===== src/rtl/huffman_decoder_if.sv =====
// Bundles the configuration port, the serial code-bit stream and the decoded
// symbol handshake of the canonical Huffman decoder.
interface huffman_decoder_if;
    logic       cfg_we;
    logic       cfg_sel;
    logic [6:0] cfg_addr;
    logic [7:0] cfg_data;
    logic       sync_clr;
    logic       bit_in;
    logic       bit_valid;
    logic       bit_ready;
    logic [6:0] ascii_out;
    logic       ascii_valid;
    logic       ascii_ready;
    logic [3:0] code_len;
    logic       err;

    // Side that loads tables, feeds bits and consumes symbols
    modport master (
        output cfg_we,
        output cfg_sel,
        output cfg_addr,
        output cfg_data,
        output sync_clr,
        output bit_in,
        output bit_valid,
        output ascii_ready,
        input  bit_ready,
        input  ascii_out,
        input  ascii_valid,
        input  code_len,
        input  err
    );

    // Decoder side
    modport slave (
        input  cfg_we,
        input  cfg_sel,
        input  cfg_addr,
        input  cfg_data,
        input  sync_clr,
        input  bit_in,
        input  bit_valid,
        input  ascii_ready,
        output bit_ready,
        output ascii_out,
        output ascii_valid,
        output code_len,
        output err
    );
endinterface


===== src/rtl/huffman_decoder.sv =====
// Serial canonical Huffman decoder. Consumes one code bit per cycle (MSB
// first), tracks the running first-code (f), code value (c) and symbol base
// (b) for the current length, and emits the table symbol on a match.
// Count and symbol tables are written through the cfg port.
module huffman_decoder #(
    parameter int MAX_LEN = 10,
    parameter int NUM_SYM = 96
) (
    input logic         clk,
    input logic         reset,
    huffman_decoder_if.slave dec
);

    localparam logic [3:0]  MAX_LEN_L = 4'(MAX_LEN);
    localparam logic [6:0]  MAX_LEN_A = 7'(MAX_LEN);
    localparam logic [7:0]  NUM_SYM_A = 8'(NUM_SYM);
    localparam logic [11:0] NUM_SYM_I = 12'(NUM_SYM);

    // Per-length code counts (length 0 is implicit and always zero)
    logic [7:0] count_tbl [1:MAX_LEN];
    // Symbols in canonical order
    logic [6:0] sym_tbl [0:NUM_SYM-1];

    // Partial-code tracking
    logic [3:0]  len;
    logic [10:0] c;
    logic [10:0] f;
    logic [6:0]  b;

    // Output registers
    logic [6:0] ascii_q;
    logic       ascii_valid_q;
    logic [3:0] code_len_q;
    logic       err_q;

    // Next-bit datapath
    logic [7:0]  cnt_cur;
    logic [7:0]  cnt_nxt;
    logic [3:0]  len_n;
    logic [10:0] c_n;
    logic [10:0] f_n;
    logic [6:0]  b_n;
    logic [10:0] diff;
    logic [11:0] idx;
    logic [6:0]  sym_rd;
    logic        match;
    logic        idx_ok;
    logic        last_len;
    logic        bit_ready_w;
    logic        accept;

    // Primed values for the incoming bit and the match test against them
    always_comb begin
        cnt_cur  = (len == 4'd0) ? 8'd0 : count_tbl[len];
        len_n    = len + 4'd1;
        cnt_nxt  = count_tbl[len_n];
        c_n      = (c << 1) | {10'd0, dec.bit_in};
        f_n      = (f + {3'b000, cnt_cur}) << 1;
        b_n      = 7'({1'b0, b} + cnt_cur);
        diff     = c_n - f_n;
        match    = (c_n >= f_n) && (diff < {3'b000, cnt_nxt});
        idx      = {5'd0, b_n} + {1'b0, diff};
        idx_ok   = (idx < NUM_SYM_I);
        sym_rd   = sym_tbl[idx[6:0]];
        last_len = (len_n == MAX_LEN_L);
    end

    // A bit is taken only when the output slot is free and nothing else
    // (error, table write, clear, reset) owns the cycle
    always_comb begin
        bit_ready_w = !reset && (!ascii_valid_q || dec.ascii_ready) &&
                      !err_q && !dec.cfg_we && !dec.sync_clr;
        accept      = dec.bit_valid && bit_ready_w;
    end

    // Table storage: cleared by reset, written by cfg_we in any state
    always_ff @(posedge clk) begin
        if (reset) begin
            for (int i = 1; i <= MAX_LEN; i++) begin
                count_tbl[i] <= '0;
            end
            for (int i = 0; i < NUM_SYM; i++) begin
                sym_tbl[i] <= '0;
            end
        end else if (dec.cfg_we) begin
            if (!dec.cfg_sel) begin
                if ((dec.cfg_addr != 7'd0) && (dec.cfg_addr <= MAX_LEN_A)) begin
                    count_tbl[dec.cfg_addr[3:0]] <= dec.cfg_data;
                end
            end else if ({1'b0, dec.cfg_addr} < NUM_SYM_A) begin
                sym_tbl[dec.cfg_addr] <= dec.cfg_data[6:0];
            end
        end
    end

    // Decode progress, symbol holding register and sticky error
    always_ff @(posedge clk) begin
        if (reset) begin
            len           <= '0;
            c             <= '0;
            f             <= '0;
            b             <= '0;
            ascii_q       <= '0;
            ascii_valid_q <= 1'b0;
            code_len_q    <= '0;
            err_q         <= 1'b0;
        end else if (dec.sync_clr) begin
            len           <= '0;
            c             <= '0;
            f             <= '0;
            b             <= '0;
            err_q         <= 1'b0;
            ascii_valid_q <= 1'b0;
        end else begin
            if (ascii_valid_q && dec.ascii_ready) begin
                ascii_valid_q <= 1'b0;
            end
            if (dec.cfg_we) begin
                len <= '0;
                c   <= '0;
                f   <= '0;
                b   <= '0;
            end else if (accept) begin
                if (match && idx_ok) begin
                    ascii_q       <= sym_rd;
                    code_len_q    <= len_n;
                    ascii_valid_q <= 1'b1;
                    len           <= '0;
                    c             <= '0;
                    f             <= '0;
                    b             <= '0;
                end else if (match || last_len) begin
                    err_q <= 1'b1;
                    len   <= '0;
                    c     <= '0;
                    f     <= '0;
                    b     <= '0;
                end else begin
                    len <= len_n;
                    c   <= c_n;
                    f   <= f_n;
                    b   <= b_n;
                end
            end
        end
    end

    assign dec.bit_ready   = bit_ready_w;
    assign dec.ascii_out   = ascii_q;
    assign dec.ascii_valid = ascii_valid_q;
    assign dec.code_len    = code_len_q;
    assign dec.err         = err_q;

endmodule


===== src/flat_wrapper.sv =====
// flat-port wrapper written by rule: the top's interface ports become plain ports
module huffman_decoder_flat 
#(
    parameter int MAX_LEN = 10,
    parameter int NUM_SYM = 96
)
  (clk, reset, dec_cfg_we, dec_cfg_sel, dec_cfg_addr, dec_cfg_data, dec_sync_clr, dec_bit_in, dec_bit_valid, dec_ascii_ready, dec_bit_ready, dec_ascii_out, dec_ascii_valid, dec_code_len, dec_err);
  huffman_decoder_if dec_i ();
  input logic clk;
  input logic reset;
  input wire logic [$bits(dec_i.cfg_we)-1:0] dec_cfg_we;
  input wire logic [$bits(dec_i.cfg_sel)-1:0] dec_cfg_sel;
  input wire logic [$bits(dec_i.cfg_addr)-1:0] dec_cfg_addr;
  input wire logic [$bits(dec_i.cfg_data)-1:0] dec_cfg_data;
  input wire logic [$bits(dec_i.sync_clr)-1:0] dec_sync_clr;
  input wire logic [$bits(dec_i.bit_in)-1:0] dec_bit_in;
  input wire logic [$bits(dec_i.bit_valid)-1:0] dec_bit_valid;
  input wire logic [$bits(dec_i.ascii_ready)-1:0] dec_ascii_ready;
  output wire logic [$bits(dec_i.bit_ready)-1:0] dec_bit_ready;
  output wire logic [$bits(dec_i.ascii_out)-1:0] dec_ascii_out;
  output wire logic [$bits(dec_i.ascii_valid)-1:0] dec_ascii_valid;
  output wire logic [$bits(dec_i.code_len)-1:0] dec_code_len;
  output wire logic [$bits(dec_i.err)-1:0] dec_err;
  assign dec_i.cfg_we = dec_cfg_we;
  assign dec_i.cfg_sel = dec_cfg_sel;
  assign dec_i.cfg_addr = dec_cfg_addr;
  assign dec_i.cfg_data = dec_cfg_data;
  assign dec_i.sync_clr = dec_sync_clr;
  assign dec_i.bit_in = dec_bit_in;
  assign dec_i.bit_valid = dec_bit_valid;
  assign dec_i.ascii_ready = dec_ascii_ready;
  assign dec_bit_ready = dec_i.bit_ready;
  assign dec_ascii_out = dec_i.ascii_out;
  assign dec_ascii_valid = dec_i.ascii_valid;
  assign dec_code_len = dec_i.code_len;
  assign dec_err = dec_i.err;
  huffman_decoder #(.MAX_LEN(MAX_LEN), .NUM_SYM(NUM_SYM)) u_core (.clk(clk), .reset(reset), .dec(dec_i));
endmodule

===== config.mk =====
export PLATFORM = asap7
export DESIGN_NAME = huffman_decoder_flat
export DESIGN_NICKNAME = d
export VERILOG_FILES = /design/src/rtl/huffman_decoder_if.sv /design/src/rtl/huffman_decoder.sv /design/src/flat_wrapper.sv
export SDC_FILE = /design/constraint.sdc
export NUM_CORES = 1
export LEC_CHECK = 0
export ABC_AREA = 1
export BUFFER_PORTS_ARGS = -buffer_cell BUFx2_ASAP7_75t_R
export CAP_MARGIN = 0
export CORE_MARGIN = 1.5
export CORE_UTILIZATION = 48
export CORNER = WC
export CTS_BUF_LIST = BUFx8_ASAP7_75t_R
export DETAILED_ROUTE_END_ITERATION = 16
export HOLD_SLACK_MARGIN = 3.0
export PLACE_DENSITY = 0.72
export SLEW_MARGIN = 25
export SYNTH_ARGS = -nofsm -noshare
export SYNTH_HDL_FRONTEND = slang
export SYNTH_SLANG_ARGS = --single-unit

===== constraint.sdc =====
# times in ps, capacitances in fF
create_clock -name clk -period 1590 [get_ports clk]
set_input_delay 159 -clock clk [delete_from_list [all_inputs] [get_ports clk]]
set_output_delay 159 -clock clk [all_outputs]
set_load 10 [all_outputs]

== After elaboration in Yosys (flattened, before gate mapping) ==
Memories as Yosys holds them, arrays and structs flattened. A register that Yosys moved wholly into a read port is not among the register bits.
Index checks and enable logic that the tools add are counted.

* Bits in registers: 37
* Memory bits (writable): 752
* Bits of input ports: 23
* Output and inout bits: 14
* Logic and storage cells: 81
* Memories kept: 2

{| class="wikitable"
|+ Memories
! name !! words !! bits a word !! rd ports !! clocked after memory_dff !! wr ports !! line !! source
|-
| u_core.sym_tbl || 96 || 7 || 1 || 1 || 96 || huffman_decoder.sv:22 || <nowiki>logic [6:0] sym_tbl [0:NUM_SYM-1];</nowiki>
|-
| u_core.count_tbl || 10 || 8 || 2 || 1 || 10 || huffman_decoder.sv:20 || <nowiki>logic [7:0] count_tbl [1:MAX_LEN];</nowiki>
|}

* Add/sub/neg operators: 5
* $lt $le $gt $ge: 5
* Equal/unequal tests: 1
* Mux-type cells: 33
* Bitwise operators: 4
* Reductions and logical operators: 24

{| class="wikitable"
|+ Operators by type and width
! operator !! number
|-
| 10-bit 2-to-1 mux || 4
|-
| 7-bit 2-to-1 mux || 4
|-
| 4-bit 2-to-1 mux || 5
|-
| 1-bit 2-to-1 mux || 18
|-
| 8-bit 2-to-1 mux || 2
|-
| 7-bit by 11-bit adder with 12-bit output || 1
|-
| 12-bit by 7-bit less-than comparator with 1-bit output (second input constant) || 1
|-
| 11-bit >= comparator || 1
|-
| 11-bit by 8-bit less-than comparator with 1-bit output || 1
|-
| 11-bit by 1-bit bitwise OR with 11-bit output || 1
|-
| 11-bit subtractor || 1
|-
| 10-bit by 8-bit adder with 10-bit output || 1
|-
| 1-bit logical AND || 9
|-
| 4-bit AND reduction || 2
|-
| 8-bit OR reduction || 1
|-
| 7-bit adder || 1
|-
| 7-bit by 4-bit <= comparator with 1-bit output (second input constant) || 1
|-
| 7-bit less-than comparator (second input constant) || 1
|-
| 7-bit nonzero test || 1
|-
| 7-bit OR reduction || 1
|-
| 1-bit logical NOT || 5
|-
| 4-bit by 1-bit adder with 4-bit output (second input constant) || 1
|-
| 4-bit equality test (second input constant) || 1
|-
| 4-bit logical NOT || 1
|-
| other kinds (4) || 7
|}

== Logic depth before layout (Yosys ltp) ==
Gate-level depths: netlist of the first run.

* Depth in word-level cells: 11
* Gate-level depth with buffers: 33
* Gate-level depth less buffers: 30

== Least setup slack after synthesis of the first run ==
Ideal clock, no wire load.

* Kind: flip-flop to flip-flop
* From: register (tool-made name)
* To: register u_core.ascii_q[5], in the netlist u_core.dec.ascii_out[5], read port of u_core.sym_tbl
* Library setup time: 29.9 ps
* Arrival time: 1199.4 ps
* Required time: 1560.1 ps
* Slack: 360.7 ps
* Cell stages (with the launch flop): 31
* Cell sequence: DFFHQNx1 BUFx6f INVx4 BUFx12f BUFx6f AO21x1 OA21x2 NAND2x1 AOI21x1 NOR2x1 NAND2x2 NAND3x1 BUFx2 BUFx2 INVx1 FAx1 FAx1 INVx1 FAx1 INVx1 FAx1 FAx1 BUFx2 INVx1 BUFx3 OAI21x1 NAND2x1 AOI21x1 NOR2x1 NAND3x1 AOI21x1

{| class="wikitable"
|+ RTL lines
! what !! line !! source
|-
| end, declared || huffman_decoder.sv:31 || <nowiki>logic [6:0] ascii_q;</nowiki>
|}

==> summary.txt, run 1 <==
Timing
  • Tmin final: 1443 ps
  • Slew Limit Headroom: 15.3%
  • Final-layout setup total negative slack: 0 ps
  • Unrepaired setup endpoints after global routing: no
  • Period Utilization, post-route: 90.8%
  • Count of final hold-check violations: 0
  • FMAX: 0.693 GHz
  • Actual slew at the worst max-slew pin: 271 ps
  • # setup viols final: 0
  • Post-route setup slack: 147 ps
  • Skew final: 9.02 ps
  • Hold WS: 66.9 ps
  • Max Transition Viols Final: 0

Synth
  • Library cell with the largest summed area after synthesis: DFFHQNx1
  • Fraction of registers with async set/reset: 0%
  • Mapped Cells: 5,562
  • Area of the mapped netlist: 659 sq um
  • Number of different library cells in the post-synthesis netlist: 45
  • FF+latch count, synth: 799
  • Ys flop type: DFFHQNx1
  • Fraction of the yosys area taken by sequential cells: 35.4%
  • Synthesized netlist net count: 5,600
  • Top area cells in the synthesized netlist: DFFHQNx1 (35%), AO32x1 (13%), BUFx2 (13%)
  • Total number of yosys warnings: 3
  • Post-synth top area share: 35.4%
  • Mean instance size in the synthesized netlist: 0.118 sq um

Detailed routing
  • Total length of routed wires: 14.8 mm
  • Number of remaining DRC errors: 0
  • Routed Antenna Nets: 0
  • Routed via count divided by cell count: 8.86
  • First-iteration detailed-routing DRC count: 1,299
  • Vias after detailed routing: 44,500
  • Routed length per instance: 2.95 um
  • Detailed-router iteration count before antenna repair: 5

Clock network
  • CTS sink count: 799
  • Post-CTS Setup Bufs: 0
  • Clock tree from TritonCTS: built
  • Count of hold buffers inserted by post-cts repair: 0
  • Post-cts repair resize count: 0
  • Clock buffer count from CTS: 98
  • Root cell of the clock tree: BUFx8
  • Total number of H-tree levels: 3
  • Clk Latency, worst-skew pair: 144 ps
  • Maximum number of buffers from clock root to sink: 3
  • Clock slew seen by the registers of the worst setup and hold paths: 23 ps

Flow run
  • MaxCap Viol Count: 0

Setup path
  • Critical path data required time: 1704 ps
  • Most numerous cell on the critical path: INVx1
  • Slowest stage cell on the critical path: DFFHQNx2
  • WP buf/inv: 8
  • Data arrival time of the worst path: 1557 ps
  • Worst Path Max Fanout: 25
  • Type of element capturing the critical path: flop
  • Family with the most delay on the worst path: buffers and inverters
  • Critical path class: flop to flop
  • CP peak stage delay: 169 ps
  • Element type at the critical path start: flop

Finish
  • Total inserted antenna cells: 0
  • Share of final-layout standard cells stronger than drive strength 1: 12.1%
  • Area Growth Syn to Fin: -5.84%
  • Net count reported at finish: 4,649
  • Number of cells in the finished layout apart from fillers: 5,022
  • Fill cell count: 6,470

Global routing
  • M2 routing resource usage after global routing: 26.3%
  • Gr ovfl total: 0
  • Total track usage: 10.7%
  • Grt M4 use: 3.01%
  • Busiest layer in global routing: M2
  • First-pass GRT wire length: 22.1 mm
  • Number of global-route vias before repair: 37,900
  • Pin count of the biggest net entering global routing: 96
  • M3 global-route usage: 21.3%

Power and ir drop
  • Share of total power consumed by net switching: 23.1%
  • Internal portion of total power: 0.689 mW
  • Logic gate share of total power: 6.6%
  • Largest voltage drop on the vdd net: 526 uV
  • Power density over the cells: 1460 nW/um^2
  • Part of the total power dissipated in sequential elements: 52.2%
  • Reported leakage power: 7410 nW
  • Switching power: 0.209 mW
  • Clock network power share: 41.2%

Die
  • DIE AREA: 1600 sq um
  • Core Footprint: 1360 sq um
  • Number of core rows: 136
  • Effective utilization at floorplan: 48.5%
  • Die span in y: 40.0 um
  • Horiz. Die Dim: 40.0 um
  • I/O Pins: 37

Placement
  • Port Buffer Count: 36
  • Estimated wirelength of the detail-placed design: 9.40 mm
  • Post-placement setup slack: 161 ps
  • Routability congestion estimate: 0.600
  • Number of cells after detailed placement: 4,824

Worst hold path
  • Hold Path Class: input port to flop

Outcome
  • Result of the run: finished clean
-- worst reg2reg max path: cells and delay by family (launching register included) --
kind                       cells  stage delay (ps)
buffers and inverters          8              345
and+or+nand+nor                6              288
DFF                            1              169
adders and majority gates      4              272
AOI/OAI and AO/OA             11              293
xor gates and xnor gates       1               49
-- layout by cell type (no fill, tap or decap), drive strengths merged --
| cell type | synthesis | routed |
|---|---|---|
| FA | 15 | 15 |
| AOI21 | 506 | 506 |
| AO21 | 154 | 154 |
| XNOR2 | 6 | 6 |
| OAI22 | 1 | 1 |
| AND3 | 50 | 50 |
| NAND2 | 286 | 286 |
| AO32 | 749 | 749 |
| BUF | 1209 | 279 |
| INV | 868 | 917 |
| AO221 | 6 | 6 |
| OA22 | 3 | 3 |
| OA21 | 130 | 130 |
| AOI211 | 30 | 30 |
| OR3 | 10 | 10 |
| AOI221 | 3 | 3 |
| AND4 | 2 | 2 |
| AND2 | 93 | 93 |
| OR4 | 1 | 1 |
| NOR2 | 203 | 203 |
| NAND3 | 63 | 63 |
| OR2 | 1 | 1 |
| AO22 | 21 | 21 |
| DFFHQN | 799 | 799 |
| AND5 | 1 | 1 |
| OAI21 | 323 | 323 |
| OA211 | 1 | 1 |
| MAJ | 2 | 2 |
| AOI22 | 6 | 6 |
| XOR2 | 13 | 13 |
| NOR3 | 7 | 7 |
-- path summary, 6_finish.rpt --
kind	slack, ps	from	depth (start not counted)	to
worst max-delay path	147	flop	30	u_core.f[5]
worst min-delay path	67	dec_ascii_ready	4	u_core.dec.ascii_valid
worst max register to register	147	flop	30	u_core.f[5]
worst min register to register	82	u_core.dec.code_len[0]	1	u_core.dec.code_len[0]
-- layout make-up --
| type | instances | area (sq um) | area share, % |
|---|---|---|---|
| Timing Repair Buffer | 158 | 18.4 | 2.97 |
| Clock buffer | 121 | 21.2 | 3.41 |
| Sequential cell | 799 | 233 | 37.6 |
| Tap cell | 341 | 9.94 | 1.60 |
| Inverter | 868 | 38.4 | 6.20 |
| Multi-Input combinational cell | 2686 | 297 | 47.9 |
| Clock inverter | 49 | 2.41 | 0.388 |
-- sequential cells by signal (all words and copies together) (netlist names), named ones only --
register and flops:
u_core.c 10, u_core.dec.ascii_valid 1, u_core.f 9, u_core.b 7
u_core.count_tbl 80, u_core.len 4, u_core.dec.code_len 4, u_core.dec.ascii_out 7
u_core.sym_tbl 672, u_core.dec.err 1
-- cell usage after synthesis (21+ instances only) --
cell type / instances
BUFx2: 1133
INVx1: 860
DFFHQNx1: 799
AO32x1: 749
AOI21x1: 506
OAI21x1: 323
NAND2x1: 280
NOR2x1: 201
AO21x1: 154
OA21x2: 130
AND2x2: 92
NAND3x1: 63
AND3x1: 50
BUFx3: 45
AOI211x1: 30
AO22x1: 21
-- power by group through the flow --
stage | Sequential, mW | Clock [mW] | Combinational [mW]
floorplan | 0.488 | 0 | 0.0512
global placement | 0.488 | 0 | 0.0571
finish | 0.472 | 0.373 | 0.0602
CTS | 0.472 | 0.374 | 0.0575
global route | 0.472 | 0.390 | 0.0620
detailed placement | 0.488 | 0 | 0.0575
-- cells by family after synthesis --
family / share of synthesized area (%)
simple gates: 10.4
fa+ha+maj: 0.505
xor+xnor: 0.465
compound gates: 33.7
buf+inv: 19.6
flops: 35.4
-- per-stage QoR --
step	cell area (sq um)	util, %	total power, mW
after floorplan	659	-	0.539
after global placement	589	43.4	0.545
after detailed placement	591	43.5	0.546
after CTS	614	45.2	0.904
after global routing	620	45.7	0.924
final	620	45.7	0.906
-- metal layers --
layer | wire, um | vias up
M4 | 2180 | 263
M6 | 16 | 0
M3 | 7200 | 3511
M5 | 224 | 11
M7 | 0 | -
M2 | 5230 | 24300
M1 | - | 16400
Note: power is estimated with default switching activity, not from simulation.
==> run 2: changes to the inputs <==
==> constraint.sdc (replaced) <==
# times in ps, capacitances in fF
create_clock -name clk -period 1510 [get_ports clk]
set_input_delay 151 -clock clk [delete_from_list [all_inputs] [get_ports clk]]
set_output_delay 151 -clock clk [all_outputs]
set_load 10 [all_outputs]
==> run 2 against run 1 <==
Compared with the run above:
- critical path type unchanged
- setup slack worse by 11 ps
- combinational power up 5.1%
- clock skew up 3.0 ps
- via count up 0.22%
==> summary.txt, run 2 (synthesis gave the netlist of run 1 again) <==
Detailed routing
  • Total length of routed wires: 14.7 mm (-1.2%)
  • Detailed-router iteration count before antenna repair: 7 (+2)
  • Routed Antenna Nets: 0 (unchanged)
  • Number of remaining DRC errors: 0 (unchanged)
  • Routed length per instance: 2.92 um (-1.2%)
  • Routed via count divided by cell count: 8.88 (+0.22%)
  • Vias after detailed routing: 44,600 (+0.22%)
  • First-iteration detailed-routing DRC count: 1,360 (+4.7%)

Placement
  • Number of cells after detailed placement: 4,822 (-0.041%)
  • Routability congestion estimate: 0.590 (-1.6%)
  • Estimated wirelength of the detail-placed design: 8.99 mm (-4.3%)
  • Post-placement setup slack: 145 ps (-16.8 ps)
  • Port Buffer Count: 36 (unchanged)

Timing
  • Unrepaired setup endpoints after global routing: no
  • Tmin final: 1374 ps (-69.3 ps)
  • Final-layout setup total negative slack: 0 ps (unchanged)
  • Count of final hold-check violations: 0 (unchanged)
  • FMAX: 0.728 GHz (+5.0%)
  • Max Transition Viols Final: 0 (unchanged)
  • Skew final: 12.0 ps (+2.97 ps)
  • Hold WS: 67.4 ps (+0.511 ps)
  • Actual slew at the worst max-slew pin: 256 ps (-15.1 ps)
  • Period Utilization, post-route: 91.0% (+0.22 points)
  • # setup viols final: 0 (unchanged)
  • Post-route setup slack: 136 ps (-10.7 ps)
  • Slew Limit Headroom: 20.0% (+4.7 points)

Power and ir drop
  • Largest voltage drop on the vdd net: 618 uV (+18%)
  • Power density over the cells: 1520 nW/um^2 (+3.8%)
  • Reported leakage power: 7400 nW (about the same)
  • Total Power: 0.939 mW (+3.7%)

Die
  • Effective utilization at floorplan: 48.5% (unchanged)
  • Die span in y: 40.0 um (unchanged)
  • DIE AREA: 1600 sq um (unchanged)
  • I/O Pins: 37 (unchanged)
  • Number of core rows: 136 (unchanged)
  • Core Footprint: 1360 sq um (unchanged)
  • Horiz. Die Dim: 40.0 um (unchanged)

Flow run
  • MaxCap Viol Count: 0 (unchanged)

Clock network
  • Clock buffer count from CTS: 97 (-1.0%)
  • CTS sink count: 799 (unchanged)
  • Post-CTS Setup Bufs: 0 (unchanged)
  • Count of hold buffers inserted by post-cts repair: 0 (unchanged)
  • Clock tree from TritonCTS: built
  • Maximum number of buffers from clock root to sink: 3 (unchanged)
  • Clk Latency, worst-skew pair: 142 ps (-2 ps)
  • Root cell of the clock tree: BUFx8
  • Total number of H-tree levels: 3 (unchanged)
  • Clock slew seen by the registers of the worst setup and hold paths: 22 ps (about the same)
  • Post-cts repair resize count: 0 (unchanged)

Finish
  • Max reg flops: 672 (unchanged)
  • Largest regs: u_core.sym_tbl x672, u_core.count_tbl x80, u_core.c x10
  • Fill cell count: 6,600 (+2.0%)
  • Total inserted antenna cells: 0 (unchanged)
  • Share of final-layout standard cells stronger than drive strength 1: 11.9% (-0.17 points)
  • Most frequent standard cell in the layout excluding fill and tap cells: INVx1
  • Net count reported at finish: 4,651 (+0.043%)
  • Total area of multi-input combinational cells: 297 sq um (unchanged)
  • Area Growth Syn to Fin: -5.89% (about the same)
  • Sequential cell area in the final layout: 233 sq um (unchanged)
  • Most frequent cells in the layout: INVx1 (896), DFFHQNx1 (797), AO32x1 (749)
  • Number of cells in the finished layout apart from fillers: 5,022 (unchanged)
  • Register containing the most flip-flops in the final layout: u_core.sym_tbl

Global routing
  • Gr ovfl total: 0 (unchanged)
  • Total track usage: 10.6% (-0.14 points)
  • Pin count of the biggest net entering global routing: 91 (-5.2%)
  • Number of global-route vias before repair: 38,100 (+0.53%)
  • First-pass GRT wire length: 21.9 mm (-0.93%)

Setup path
  • Critical path class: flop to flop
  • Critical path data required time: 1622 ps (-82 ps)
  • Data arrival time of the worst path: 1486 ps (-71 ps)
  • Element type at the critical path start: flop
  • Worst Path Max Fanout: 31 (+24%)
  • Type of element capturing the critical path: flop

Worst hold path
  • Hold Path Class: input port to flop

Outcome
  • Result of the run: finished clean
[run 2: cell count changes in the layout (fill, tap and decap cells not counted), sizes merged]
cell and delta:
BUF -5, INV +5
[run 2: worst paths after layout]
check | from | end | slack (ps) | cells past startpoint
max | flop | u_core.dec.ascii_out[5] | 136 | 22
min | dec_sync_clr | u_core.dec.err | 67 | 3
max reg2reg | flop | u_core.dec.ascii_out[5] | 136 | 22
min reg2reg | u_core.dec.err | u_core.dec.err | 87 | 1
[run 2: area by class of cell]
class                      instances  share of cell area [%]
multi-input combinational       2686                    47.9
sequential                       799                    37.6
tap                              341                    1.60
clock buffer                     113                    3.19
timing repair buffer             161                    3.10
clock inverter                    54                   0.433
inverter                         868                    6.20
[run 2: routing by layer]
metal,up-vias,wire length [um],global-route usage [%]
M1,16400,-,-
M2,24700,5220,25.7
M3,3295,7170,21.4
M4,228,2010,2.58
M5,2,256,1.74
M6,0,0,0
M7,-,0,0
[run 2: critical path, stage by stage (launching register included)]
cell and delay, ps:
DFFHQNx2 111, BUFx2 91, NAND2x2 69, OA21x2 51
AOI21x1 18, AOI21x1 40, NOR2x1 51, NAND2x2 45
FAx1 142, FAx1 139, BUFx5 85, INVx4 93
BUFx5 99, OAI21x1 34, AOI21x1 27, OAI21x1 32
AOI21x1 36, OAI21x1 22, NAND2x1 39, AOI21x1 23
NOR2x1 25, NAND3x1 20, AOI21x1 23
[run 2: where the power goes]
part	leakage [nW]	internal, mW	switching [mW]
combinational	5000	0.0146	0.0437
clock	400	0.203	0.175
sequential	2000	0.495	0.000210
total	7400	0.713	0.219
[run 2: through the flow]
stage | instance area, sq um | utilization [%]
CTS | 612 | 45.1
finish | 620 | 45.6
floorplan | 659 | -
global placement | 590 | 43.4
detailed placement | 590 | 43.4
global route | 620 | 45.6
